==> src/rtl/wash_pkg.sv <==
// Shared types and helpers for the wash sequencer: state encoding, phase ids
// and the rinse-count clamp.
package wash_pkg;

    typedef enum logic [2:0] {
        StIdle   = 3'd0,
        StWash   = 3'd1,
        StRinse  = 3'd2,
        StSpin   = 3'd3,
        StDone   = 3'd4,
        StPaused = 3'd5,
        StFault  = 3'd6
    } wash_state_e;

    // Phase ids remembered across a pause; PhaseDone covers a pause that
    // lands on the final SPIN cycle.
    localparam logic [1:0] PhaseWash  = 2'd0;
    localparam logic [1:0] PhaseRinse = 2'd1;
    localparam logic [1:0] PhaseSpin  = 2'd2;
    localparam logic [1:0] PhaseDone  = 2'd3;

    function automatic wash_state_e phase_state(input logic [1:0] phase);
        case (phase)
            PhaseWash:  return StWash;
            PhaseRinse: return StRinse;
            PhaseSpin:  return StSpin;
            default:    return StDone;
        endcase
    endfunction

    // 0 means "at least one pass"; requests above the maximum are clamped.
    function automatic int unsigned clamp_rinses(input int unsigned req,
                                                 input int unsigned max_rinses);
        if (req == 0) begin
            return 1;
        end else if (req > max_rinses) begin
            return max_rinses;
        end else begin
            return req;
        end
    endfunction

endpackage

==> src/rtl/phase_timer.sv <==
// Loadable down-counter that times one wash phase; done flags a zero count.
module phase_timer #(
    parameter int unsigned CNT_W = 16
) (
    input  logic             clk,
    input  logic             reset,
    input  logic             load_i,
    input  logic [CNT_W-1:0] load_val_i,
    input  logic             hold_i,
    output logic             done_o
);

    logic [CNT_W-1:0] count_q, count_d;

    // Load wins over counting; the count never wraps below zero.
    always_comb begin
        count_d = count_q;
        if (load_i) begin
            count_d = load_val_i;
        end else if (!hold_i && count_q != '0) begin
            count_d = count_q - CNT_W'(1);
        end
    end

    // Count register with synchronous reset.
    always_ff @(posedge clk) begin
        if (reset) begin
            count_q <= '0;
        end else begin
            count_q <= count_d;
        end
    end

    assign done_o = (count_q == '0);

endmodule

==> src/rtl/wash_sequencer.sv <==
// Washer cycle sequencer: WASH -> N x RINSE -> SPIN -> DONE with pause,
// abort and sensor-loss fault handling. Outputs are Moore decodes.
module wash_sequencer
    import wash_pkg::*;
#(
    parameter int unsigned CNT_W        = 16,
    parameter int unsigned WASH_CYCLES  = 100,
    parameter int unsigned RINSE_CYCLES = 60,
    parameter int unsigned SPIN_CYCLES  = 40,
    parameter int unsigned MAX_RINSES   = 3,
    parameter int unsigned RC_W         = 3
) (
    input  logic            clk,
    input  logic            reset,
    input  logic            start,
    input  logic            pause,
    input  logic            abort,
    input  logic            water_ready,
    input  logic            temp_ready,
    input  logic            load_ready,
    input  logic [RC_W-1:0] rinse_count,
    output logic            wash_enable,
    output logic            rinse_enable,
    output logic            spin_enable,
    output logic            complete,
    output logic            fault,
    output logic            busy,
    output logic [2:0]      state
);

    localparam int unsigned TGT_W = (MAX_RINSES < 2) ? 1 : $clog2(MAX_RINSES + 1);

    localparam logic [CNT_W-1:0] WashLoad  = CNT_W'(WASH_CYCLES - 1);
    localparam logic [CNT_W-1:0] RinseLoad = CNT_W'(RINSE_CYCLES - 1);
    localparam logic [CNT_W-1:0] SpinLoad  = CNT_W'(SPIN_CYCLES - 1);

    localparam longint CntLimit = longint'(1) << CNT_W;

    if (WASH_CYCLES == 0 || RINSE_CYCLES == 0 || SPIN_CYCLES == 0 ||
        longint'(WASH_CYCLES) >= CntLimit || longint'(RINSE_CYCLES) >= CntLimit ||
        longint'(SPIN_CYCLES) >= CntLimit || MAX_RINSES == 0) begin : g_bad_cfg
        $error("wash_sequencer: phase durations must be in 1..2^CNT_W-1, MAX_RINSES >= 1");
    end

    wash_state_e      state_q, state_d;
    logic [1:0]       ret_q, ret_d;
    logic [TGT_W-1:0] target_q, target_d;
    logic [TGT_W-1:0] rinse_done_q, rinse_done_d;
    logic [1:0]       adv_phase;
    logic             tmr_load, tmr_hold, tmr_done;
    logic [CNT_W-1:0] tmr_val;
    logic             ready_all;

    assign ready_all = water_ready & temp_ready & load_ready;

    phase_timer #(
        .CNT_W (CNT_W)
    ) u_phase_timer (
        .clk        (clk),
        .reset      (reset),
        .load_i     (tmr_load),
        .load_val_i (tmr_val),
        .hold_i     (tmr_hold),
        .done_o     (tmr_done)
    );

    // Next-state, timer control and rinse bookkeeping.
    always_comb begin
        state_d      = state_q;
        ret_d        = ret_q;
        target_d     = target_q;
        rinse_done_d = rinse_done_q;
        adv_phase    = PhaseWash;
        tmr_load     = 1'b0;
        tmr_val      = '0;
        tmr_hold     = 1'b1;
        case (state_q)
            StIdle: begin
                if (start && ready_all) begin
                    state_d      = StWash;
                    tmr_load     = 1'b1;
                    tmr_val      = WashLoad;
                    target_d     = TGT_W'(clamp_rinses(32'(rinse_count), MAX_RINSES));
                    rinse_done_d = '0;
                end
            end
            StWash, StRinse, StSpin: begin
                if (abort) begin
                    state_d = StIdle;
                end else if (state_q != StSpin && !water_ready) begin
                    state_d = StFault;
                end else begin
                    // This cycle counts toward the phase even if a pause follows;
                    // the phase advance it triggers is what a pause resumes into.
                    tmr_hold = 1'b0;
                    case (state_q)
                        StWash:  adv_phase = PhaseWash;
                        StRinse: adv_phase = PhaseRinse;
                        default: adv_phase = PhaseSpin;
                    endcase
                    if (tmr_done) begin
                        case (state_q)
                            StWash: begin
                                adv_phase = PhaseRinse;
                                tmr_load  = 1'b1;
                                tmr_val   = RinseLoad;
                            end
                            StRinse: begin
                                tmr_load = 1'b1;
                                if (({1'b0, rinse_done_q} + (TGT_W+1)'(1)) < {1'b0, target_q}) begin
                                    adv_phase    = PhaseRinse;
                                    tmr_val      = RinseLoad;
                                    rinse_done_d = rinse_done_q + TGT_W'(1);
                                end else begin
                                    adv_phase = PhaseSpin;
                                    tmr_val   = SpinLoad;
                                end
                            end
                            default: adv_phase = PhaseDone;
                        endcase
                    end
                    if (pause) begin
                        state_d = StPaused;
                        ret_d   = adv_phase;
                    end else begin
                        state_d = phase_state(adv_phase);
                    end
                end
            end
            StPaused: begin
                if (abort) begin
                    state_d = StIdle;
                end else if (!pause) begin
                    state_d = phase_state(ret_q);
                end
            end
            StDone:  state_d = StIdle;
            StFault: begin
                if (abort) begin
                    state_d = StIdle;
                end
            end
            default: state_d = StIdle;
        endcase
    end

    // State and bookkeeping registers with synchronous reset.
    always_ff @(posedge clk) begin
        if (reset) begin
            state_q      <= StIdle;
            ret_q        <= PhaseWash;
            target_q     <= '0;
            rinse_done_q <= '0;
        end else begin
            state_q      <= state_d;
            ret_q        <= ret_d;
            target_q     <= target_d;
            rinse_done_q <= rinse_done_d;
        end
    end

    assign wash_enable  = (state_q == StWash);
    assign rinse_enable = (state_q == StRinse);
    assign spin_enable  = (state_q == StSpin);
    assign complete     = (state_q == StDone);
    assign fault        = (state_q == StFault);
    assign busy         = (state_q != StIdle);
    assign state        = state_q;

endmodule
==> config.mk <==
export PLATFORM = ihp-sg13g2
export DESIGN_NAME = wash_sequencer
export DESIGN_NICKNAME = d
export VERILOG_FILES = /design/src/rtl/wash_pkg.sv /design/src/rtl/phase_timer.sv /design/src/rtl/wash_sequencer.sv
export SDC_FILE = /design/constraint.sdc
export NUM_CORES = 1
export LEC_CHECK = 0
export BUFFER_PORTS_ARGS = -buffer_cell sg13g2_buf_2
export CAP_MARGIN = 25
export CELL_PAD_IN_SITES_DETAIL_PLACEMENT = 1
export CELL_PAD_IN_SITES_GLOBAL_PLACEMENT = 1
export CORE_MARGIN = 20
export CORE_UTILIZATION = 25
export CTS_BUF_LIST = sg13g2_buf_8
export DETAILED_ROUTE_END_ITERATION = 16
export HOLD_SLACK_MARGIN = 0.08
export PLACE_DENSITY = 0.5
export SLEW_MARGIN = 40
export SYNTH_ARGS = -nofsm -noshare
export SYNTH_HDL_FRONTEND = slang
export SYNTH_SLANG_ARGS = --single-unit
export TNS_END_PERCENT = 1
==> constraint.sdc <==
create_clock -name clk -period 1.5 [get_ports clk]
set_clock_uncertainty 0.05 [all_clocks]
set_input_delay 0.225 -clock clk [delete_from_list [all_inputs] [get_ports clk]]
set_output_delay 0.225 -clock clk [all_outputs]
set_load 0.03 [all_outputs]
==> results of run 1 <==
[final cells by class]
cell class,instances,area (um2),area share (%)
tie cells,25,181,4.68
clock inverters,3,16.3,0.421
multi-input cells,183,1800,46.3
repair buffers,56,472,12.2
inverters,13,70.8,1.82
flip-flops and latches,25,1220,31.6
clock buffers,5,118,3.04
[metal layers]
| layer | vias up | routed length [um] |
|---|---|---|
| Metal5 | - | 0 |
| Metal4 | 0 | 37 |
| Metal3 | 10 | 3630 |
| Metal2 | 862 | 4450 |
| Metal1 | 980 | - |
[placed cells by master, fill, tap and decap left out, types with 5 or more instances in the layout]
master and count:
nand3_1 12, nand2_1 24, buf_2 23, nand2b_1 6, inv_1 16, buf_8 6, a21oi_1 23, nand4_1 11
buf_1 31, nor2_1 21, tiehi 25, o21ai_1 19, dfrbpq_1 25, nor2b_1 5, nor3_1 12, and2_1 7
[synth_stat cells]
master     n
dfrbpq_1  25
nand2_1   25
a21oi_1   23
nor2_1    21
o21ai_1   19
inv_1     13
nor3_1    13
nand3_1   12
nand4_1   11
and2_1     7
nand2b_1   6
buf_1      5
nor2b_1    5
nor4_1     5
a221oi_1   4
and4_1     4
or2_1      4
or3_1      4
xor2_1     4
a21o_1     3
a22oi_1    3
nand3b_1   3
nor4_2     3
buf_2      2
or4_1      2
a21oi_2    1
buf_4      1
buf_8      1
tiehi      1
xnor2_1    1
[state kept, by name, indices dropped and copies added (netlist names)]
| signal | flops |
|---|---|
| u_phase_timer.count_q | 16 |
| target_q | 2 |
| ret_q | 2 |
| state | 3 |
| rinse_done_q | 2 |
[stage by stage]
| step | TNS [ps] | instances |
|---|---|---|
| floorplan | 0 | 255 |
| global placement | -24.3 | 298 |
| detailed placement | 0 | 298 |
| CTS | 0 | 306 |
| global route | -0.213 | 310 |
| finish | 0 | 310 |
[what timing repair did]
action                                  4_1_cts  5_1_grt
setup buffers                                 0        4
hold buffers                                  0        0
endpoints found under the setup margin        1       12
pin swaps                                     0        3
gates resized for setup                       1        4
[worst max path at each step]
stage | from | endpoint | slack [ps]
after floorplan | state[2] | u_phase_timer.count_q[14] | 160
after global placement | u_phase_timer.count_q[5] | state[0] | -20
after detailed placement | u_phase_timer.count_q[5] | state[0] | 0.5
after CTS | u_phase_timer.count_q[5] | state[0] | 10
after global routing | u_phase_timer.count_q[13] | state[0] | -0.2
final | u_phase_timer.count_q[6] | u_phase_timer.count_q[1] | 110
[worst register-to-register path, stage delays in order (launching register included)]
cell	delay [ps]
dfrbpq_1	210
nor4_2	190
buf_1	140
and4_2	220
buf_8	100
buf_1	80
nand2_1	60
o21ai_1	120
nand3b_1	100
[cell families (layout without fill, tap and decap cells)]
group                  Yosys count  after routing  share of synthesized area [%]
AO/OA/AOI/OAI                   53             53                           16.5
flip-flops                      25             25                           38.7
AND/OR/NAND/NOR                125            125                           37.1
other                            1             25                          0.229
buffers and inverters           22             77                           5.15
XOR/XNOR                         5              5                           2.29
[power by group]
| part | switching [mW] | internal, mW |
|---|---|---|
| clock | 0.192 | 0.253 |
| combinational | 0.601 | 0.420 |
| sequential | 0.0470 | 0.998 |
==> flow_metrics.py, run 1 <==
metrics = {
    "run_status": {
        "status": "completed",
    },
    "floorplan": {
        "ios": 20,
        "fp-row-count": 29,
        "die_h_um": 153,
        "die_w_um": 153,
        "start_util_pct": 25.7,
        "die_area_um2": 23300,
        "num_tap_cells": 0,
        "core_area_um2": 12300,
    },
    "grt": {
        "track_usage_pct": 4.86,
        "grt.busiest_layer": "Metal2",
        "use_metal4_pct": 0.0783,
        "antenna_found_initial": 0,
        "grt_use_metal2_pct": 12.4,
        "grt_pass1_vias": 2048,
        "grt_first_pass_wirelength_um": 12900,
        "global_route.usage.metal3_pct": 7.56,
        "overflow": 0,
        "grt_max_degree": 9,
    },
    "logic_synthesis": {
        "synth_top_area_share_pct": 38.7,
        "synth.distinct_cells": 30,
        "syn_inst": 231,
        "netlist_area_um2": 3170,
        "ys_ff_latch": 25,
        "syn_area_per_cell_um2": 13.7,
        "netlist_top_cells_area": "dfrbpq_1, a21oi_1, nand2_1",
        "yosys_warnings": 1,
        "synth_area_leader_cell": "dfrbpq_1",
        "ys_seq_area_share_pct": 38.7,
    },
    "timing": {
        "tightest_slew_ps": 220,
        "min_period_over_period_pct": 92.9,
        "min_period_ps": 1390,
        "worst_slack_ps": 106,
        "fin_hold_ws_ps": 202,
        "max_slew_margin_pct": 91.2,
        "drv_slew": 0,
        "setup_viol": 0,
        "fmaxAchievable_ghz": 0.717,
        "finalHoldViolCount": 0,
        "drv_fanout": 0,
    },
    "min_path": {
        "worstHoldStart": "reset",
        "hp-class": "input port to flip-flop",
        "hold_path_depth": 2,
        "hold_end": "ret_q[0]",
    },
    "final_layout": {
        "post-route-util_pct": 31.5,
        "diodes": 0,
        "syn_to_final_growth_pct": 22.5,
        "fill_cells": 945,
        "drive_gt1_share_pct": 12.3,
        "final_nets": 320,
        "design_area_um2": 3880,
    },
    "worst_setup_path": {
        "critPathBufInv": 3,
        "r2r_cells": 8,
        "critPathMaxFanout": 4,
        "r2r-start": "u_phase_timer.count_q[6]",
        "critPathMaxStageDelay_ps": 220,
        "startpoint_type": "flip-flop",
        "r2r_end": "u_phase_timer.count_q[1]",
        "crit_required_ps": 1470,
        "crit_chain": "nor4_2 -> buf_1 -> and4_2 -> buf_8 -> buf_1 -> nand2_1 -> o21ai_1 -> nand3b_1",
        "reg2reg_slack_ps": 110,
        "cp_num_cells": 8,
        "cpMostUsedCell": "buf_1",
        "crit_arrival_ps": 1370,
        "crit_slowest_cell": "and4_2",
        "criticalPathCategory": "flip-flop to flip-flop",
        "end_kind": "flip-flop",
        "cp_top_family": "simple AND/OR/NAND/NOR gates",
    },
    "cts": {
        "ctsRootBufferMaster": "buf_8",
        "clock_sinks": 25,
        "cts_buffers": 5,
        "clkSlewWorstSetupHoldPaths_ps": 40,
        "clock_latency_ps": 150,
        "cts.path.max_buffers": 2,
        "tritoncts": "done",
        "cts.htree.levels": 2,
    },
    "detailed_routing": {
        "drtPass1Iterations": 4,
        "viasPerCell": 5.97,
        "wl_per_cell_um": 26.2,
        "drtIter0Drc": 129,
        "vias": 1852,
        "ant_nets": 0,
        "wirelength_um": 8120,
        "route.detailed.drc": 0,
    },
    "placed_design": {
        "placed_area_um2": 3670,
        "hpwl_um": 6420,
        "portBuffers": 19,
        "gp_congestion": 0.480,
        "place_ws_ps": 0.508,
    },
    "job": {
        "maxCapViolCount": 0,
    },
    "power": {
        "p_total_mw": 2.51,
        "power_density_nw_per_um2": 647,
        "ir_drop_uv": 4200,
        "leakage_nw": 510,
    },
}
Note: power is estimated with default switching activity, not from simulation.
==> run 2, diff against run 1 <==
RECOVER_POWER = 25   (was unset)
==> run 2 against run 1 <==
Net effect: worst hold slack about the same; maximum frequency about the same; utilization down 0.088 points; via count down 0.22%; global-route usage unchanged; largest cell class unchanged.
==> flow_metrics.py, run 2 (same netlist as run 1, synthesis figures left out) <==
metrics = {
    "floorplan": {
        "die_area_um2": 23300,
        "die_w_um": 153,
        "ios": 20,
        "start_util_pct": 25.7,
        "num_tap_cells": 0,
        "core_area_um2": 12300,
        "fp-row-count": 29,
        "die_h_um": 153,
    },
    "final_layout": {
        "final_nets": 320,
        "final_cell_mix": "buf_1, dfrbpq_1, tiehi",
        "layoutNonFillerInstCount": 310,
        "fill_cells": 947,
        "largest_register": "u_phase_timer.count_q",
        "syn_to_final_growth_pct": 22.1,
        "drive_gt1_share_pct": 10.3,
        "final_common_cell": "buf_1",
        "multi_input_area_um2": 1800,
        "ff_latch_area_um2": 1220,
        "largest_reg_flops": 16,
        "diodes": 0,
        "design_area_um2": 3870,
    },
    "detailed_routing": {
        "route.detailed.drc": 0,
        "drtPass1Iterations": 4,
        "wl_per_cell_um": 26.2,
        "wirelength_um": 8110,
        "viasPerCell": 5.96,
        "drtIter0Drc": 131,
        "ant_nets": 0,
        "vias": 1848,
    },
    "timing": {
        "finalHoldViolCount": 0,
        "min_period_ps": 1390,
        "tns_ps": 0,
        "max_slew_margin_pct": 91.2,
        "drv_fanout": 0,
        "fmaxAchievable_ghz": 0.718,
        "tightest_slew_ps": 220,
        "min_period_over_period_pct": 92.9,
        "drv_slew": 0,
        "setup_viol": 0,
        "fin_hold_ws_ps": 202,
    },
    "cts": {
        "clock_latency_ps": 150,
        "tritoncts": "done",
        "cts.htree.levels": 2,
        "holdBufCountCts": 0,
        "clkSlewWorstSetupHoldPaths_ps": 40,
        "cts_buffers": 5,
        "cts.path.max_buffers": 2,
        "ctsRootBufferMaster": "buf_8",
        "clock_sinks": 25,
    },
    "run_status": {
        "status": "completed",
    },
    "power": {
        "clockPowerShare_pct": 17.8,
        "swShare_pct": 33.5,
        "leakage_nw": 510,
        "p_int_mw": 1.67,
        "p_sw_uw": 839,
        "power_density_nw_per_um2": 647,
        "seq_power_share_pct": 41.7,
        "p_comb_share_pct": 40.5,
        "ir_drop_uv": 4200,
    },
    "grt": {
        "grt.busiest_layer": "Metal2",
        "grt_first_pass_wirelength_um": 12900,
        "use_metal4_pct": 0.0783,
        "track_usage_pct": 4.86,
        "overflow": 0,
        "grt_pass1_vias": 2048,
        "grt_use_metal2_pct": 12.4,
        "grt_max_degree": 9,
        "antenna_found_initial": 0,
        "global_route.usage.metal3_pct": 7.56,
    },
    "placed_design": {
        "gp_congestion": 0.480,
        "dp.cells": 298,
        "portBuffers": 19,
        "placed_area_um2": 3670,
        "hpwl_um": 6420,
    },
    "worst_setup_path": {
        "criticalPathCategory": "flip-flop to flip-flop",
        "end_kind": "flip-flop",
        "critPathMaxFanout": 4,
        "startpoint_type": "flip-flop",
        "crit_required_ps": 1470,
        "crit_arrival_ps": 1360,
    },
    "min_path": {
        "hp-class": "input port to flip-flop",
    },
    "job": {
        "maxCapViolCount": 0,
    },
}
==> run 2: path summary, 6_finish.rpt <==
| kind | start | to | slack (ps) | depth (start not counted) |
|---|---|---|---|---|
| min reg2reg | u_phase_timer.count_q[15] | u_phase_timer.count_q[15] | 240 | 2 |
| max | u_phase_timer.count_q[6] | u_phase_timer.count_q[1] | 110 | 8 |
| max reg2reg | u_phase_timer.count_q[6] | u_phase_timer.count_q[1] | 110 | 8 |
| min | reset | ret_q[0] | 200 | 2 |
==> run 2: critical path: stages (launching register included) <==
cell	delay, ps
dfrbpq_1	210
nor4_2	190
buf_1	140
and4_2	220
buf_8	100
buf_1	80
nand2_1	60
o21ai_1	120
nand3b_1	100
==> run 2: power by group through the flow <==
stage / sequential (mW) / clock, mW / combinational [mW]
floorplan: 1.06 / 0 / 0.616
global placement: 1.05 / 0 / 0.931
detailed placement: 1.05 / 0 / 0.919
CTS: 1.04 / 0.464 / 0.932
global route: 1.05 / 0.492 / 1.13
finish: 1.05 / 0.445 / 1.01
==> run 2: what timing repair did <==
item                                    4_1_cts  5_1_grt
resized for setup                             1        4
setup buffers                                 0        4
pin swaps                                     0        3
endpoints found under the setup margin        1       12
gates cloned                                  0        0
==> run 2: cell type report <==
cell class | instances | share of cell area, %
Timing Repair Buffer | 56 | 11.9
Inverter | 13 | 1.83
Tie cell | 25 | 4.69
Clock inverter | 3 | 0.422
Sequential cell | 25 | 31.7
Clock buffer | 5 | 3.05
Multi-Input combinational cell | 183 | 46.4
==> run 2: stage by stage <==
step	power, mW	setup WS [ps]	util, %
global placement	1.98	-24.3	29.8
finish	2.50	107	31.4
floorplan	1.68	157	-
detailed placement	1.97	0.508	29.8
CTS	2.44	14.4	30.9
global route	2.67	-0.213	31.4
==> run 2: per-layer routing <==
layer / share of wire (%) / vias to the layer above / wire, um
Metal5: 0 / - / 0
Metal4: 0.49 / 0 / 40
Metal3: 45 / 12 / 3620
Metal2: 55 / 855 / 4450
Metal1: - / 981 / -
==> run 3, diff against run 2 <==
PLACE_DENSITY = 0.49   (was 0.5)
SYNTH_HIERARCHICAL = 1   (was unset)
==> run 3 against run 2 <==
Net effect: critical endpoint is now u_phase_timer/count_q[14]; non-clock buffer count rose by 37; maximum frequency is 17% lower; the run now ends with negative setup slack unresolved; sequential share of layout area down 4.0 points; total power is 48% higher.
==> flow_metrics.py, run 3 <==
metrics = {
    "run_status": {
        "status": "finished with violations",
        "violations": "negative setup slack",
    },
    "timing": {
        "drv_fanout": 0,
        "rsz0062_at_grt": "yes",
        "drv_slew": 0,
        "min_period_ps": 1690,
        "setup_viol": 18,
        "finalHoldViolCount": 0,
        "min_period_over_period_pct": 112,
        "fmaxAchievable_ghz": 0.593,
        "max_slew_margin_pct": 90.1,
        "worst_slack_ps": -187,
        "tightest_slew_ps": 248,
    },
    "logic_synthesis": {
        "ys_seq_area_share_pct": 36.3,
        "netlist_top_cells_area": "dfrbpq_1, a21oi_1, nor2_1",
        "synth_most_common_cell": "dfrbpq_1",
        "syn_area_per_cell_um2": 13.9,
        "syn_inst": 243,
        "synthFlopType": "dfrbpq_1",
        "synth_area_leader_cell": "dfrbpq_1",
        "synthTopCellsByCount": "dfrbpq_1, inv_1, a21oi_1, nor2_1, nand2_1",
        "synth.distinct_cells": 36,
        "yosys_warnings": 4,
        "netlist_area_um2": 3370,
        "ys_ff_latch": 25,
        "synth_top_area_share_pct": 36.3,
    },
    "grt": {
        "grt_max_degree": 9,
        "overflow": 0,
        "track_usage_pct": 4.78,
        "antenna_found_initial": 0,
        "grt_first_pass_wirelength_um": 13300,
        "grt_pass1_vias": 2172,
    },
    "cts": {
        "cts.path.max_buffers": 2,
        "clkSlewWorstSetupHoldPaths_ps": 30,
        "clock_sinks": 25,
        "cts.htree.levels": 2,
        "cts_buffers": 5,
        "holdBufCountCts": 0,
        "tritoncts": "done",
        "ctsRootBufferMaster": "buf_8",
        "clock_latency_ps": 150,
    },
    "detailed_routing": {
        "vias": 1982,
        "viasPerCell": 5.42,
        "wl_metal2_um": 4300,
        "metal3_length_um": 3760,
        "wirelength_um": 8070,
        "drtPass1Iterations": 4,
        "top_layer": "Metal4",
        "wl_per_cell_um": 22.0,
        "route.detailed.drc": 0,
        "ant_nets": 0,
        "drtIter0Drc": 86,
        "wl_metal4_um": 11,
    },
    "worst_setup_path": {
        "startpoint_type": "flip-flop",
        "crit_required_ps": 1470,
        "end_kind": "flip-flop",
        "crit_arrival_ps": 1660,
        "critPathMaxFanout": 6,
        "reg2reg_slack_ps": -190,
        "criticalPathCategory": "flip-flop to flip-flop",
    },
    "final_layout": {
        "drive_gt1_share_pct": 17.5,
        "multi_input_area_um2": 1940,
        "final_nets": 376,
        "diodes": 0,
        "final_cell_mix": "buf_1, buf_2, tiehi",
        "largest_register": "u_phase_timer/count_q",
        "ff_latch_area_um2": 1230,
        "final_common_cell": "buf_1",
        "largest_reg_flops": 16,
        "syn_to_final_growth_pct": 31.7,
        "fill_cells": 1032,
    },
    "min_path": {
        "hp-class": "input port to flip-flop",
    },
    "floorplan": {
        "fp-row-count": 30,
        "start_util_pct": 25.7,
        "die_w_um": 156,
        "core_area_um2": 13100,
        "die_h_um": 156,
        "num_tap_cells": 0,
        "die_area_um2": 24400,
        "ios": 20,
    },
    "placed_design": {
        "place_ws_ps": -232,
        "portBuffers": 19,
        "hpwl_um": 6540,
        "gp_congestion": 0.501,
    },
    "power": {
        "ir_drop_uv": 5890,
        "p_total_mw": 3.71,
        "power_density_nw_per_um2": 835,
        "leakage_nw": 519,
    },
    "job": {
        "maxCapViolCount": 0,
    },
}
## run 3: cell count changes in the layout (fill, tap and decap cells not counted), moves of 4 or more
cell / delta
nand3b_1: +6
nor4_1: +4
buf_2: +14
buf_1: +22
nand2_1: -7
nand3_1: -5
nor2_1: -4
nor2_2: +4
a21oi_1: -5
a221oi_1: +5
nand2b_1: +5
inv_1: +6
tielo: +9
nand4_1: -8
## run 3: cells by family (layout without fill, tap and decap cells)
| logic type | Yosys count | count (layout) | synth area share [%] |
|---|---|---|---|
| other | 3 | 34 | 0.645 |
| muxes | 3 | 3 | 1.61 |
| DFF | 25 | 25 | 36.3 |
| buffers and inverters | 30 | 122 | 6.83 |
| and+or+nand+nor | 131 | 131 | 38.8 |
| AOI/OAI and AO/OA | 50 | 50 | 15.4 |
| xor gates and xnor gates | 1 | 1 | 0.430 |
## run 3: worst paths after layout
| kind | start | endpoint | cells past startpoint |
|---|---|---|---|
| setup reg to reg | u_phase_timer/count_q[5] | u_phase_timer/count_q[14] | 13 |
| hold reg to reg | rinse_done_q[1] | rinse_done_q[1] | 2 |
| hold / removal | reset | u_phase_timer/count_q[6] | 2 |
| setup / recovery | u_phase_timer/count_q[5] | u_phase_timer/count_q[14] | 13 |
## run 3: per-stage QoR
| stage | TNS [ps] | std cells | area, um2 | hold WS [ps] | utilization (%) |
|---|---|---|---|---|---|
| after detailed placement | -2740 | 352 | 4210 | 259 | 32.1 |
| final | -2260 | 366 | 4450 | 207 | 33.9 |
| after global placement | -2390 | 352 | 4210 | 255 | 32.1 |
| after global routing | -5030 | 366 | 4450 | 226 | 33.9 |
| after CTS | -2680 | 362 | 4370 | 207 | 33.3 |
| after floorplan | -4360 | 274 | 3640 | 235 | - |
## run 3: critical path, cell delays in order, from the launching register on
cell	delay [ps]
dfrbpq_1	180
nor4_1	200
nand4_1	150
buf_2	110
inv_2	30
nand2b_1	70
or2_1	120
a21o_1	120
a21oi_2	120
buf_2	130
nor2b_2	120
nor3_1	50
o21ai_1	40
nand3_1	70
## run 3: timing repair
action / in CTS / in global routing
resized for setup: 5 / 10
setup buffers: 2 / 4
pin swaps: 10 / 8
endpoints found under the setup margin: 18 / 22
## run 3: per-layer routing
| metal | track usage, % | vias to the layer above |
|---|---|---|
| Metal1 | - | 1092 |
| Metal2 | 11.6 | 883 |
| Metal3 | 7.97 | 7 |
| Metal4 | 0 | 0 |
| Metal5 | 0 | - |
## run 3: cell type report
class | instances | area share [%]
inverter | 21 | 2.73
sequential | 25 | 27.7
clock buffer | 5 | 2.65
clock inverter | 3 | 0.367
tie | 34 | 5.55
multi-input combinational | 185 | 43.7
timing repair buffer | 93 | 17.3
## run 3: power by group
| part | switching, mW | total (mW) | internal, mW |
|---|---|---|---|
| combinational | 1.15 | 2.04 | 0.885 |
| sequential | 0.0716 | 1.23 | 1.16 |
| clock | 0.187 | 0.441 | 0.253 |
| total | 1.41 | 3.71 | 2.30 |
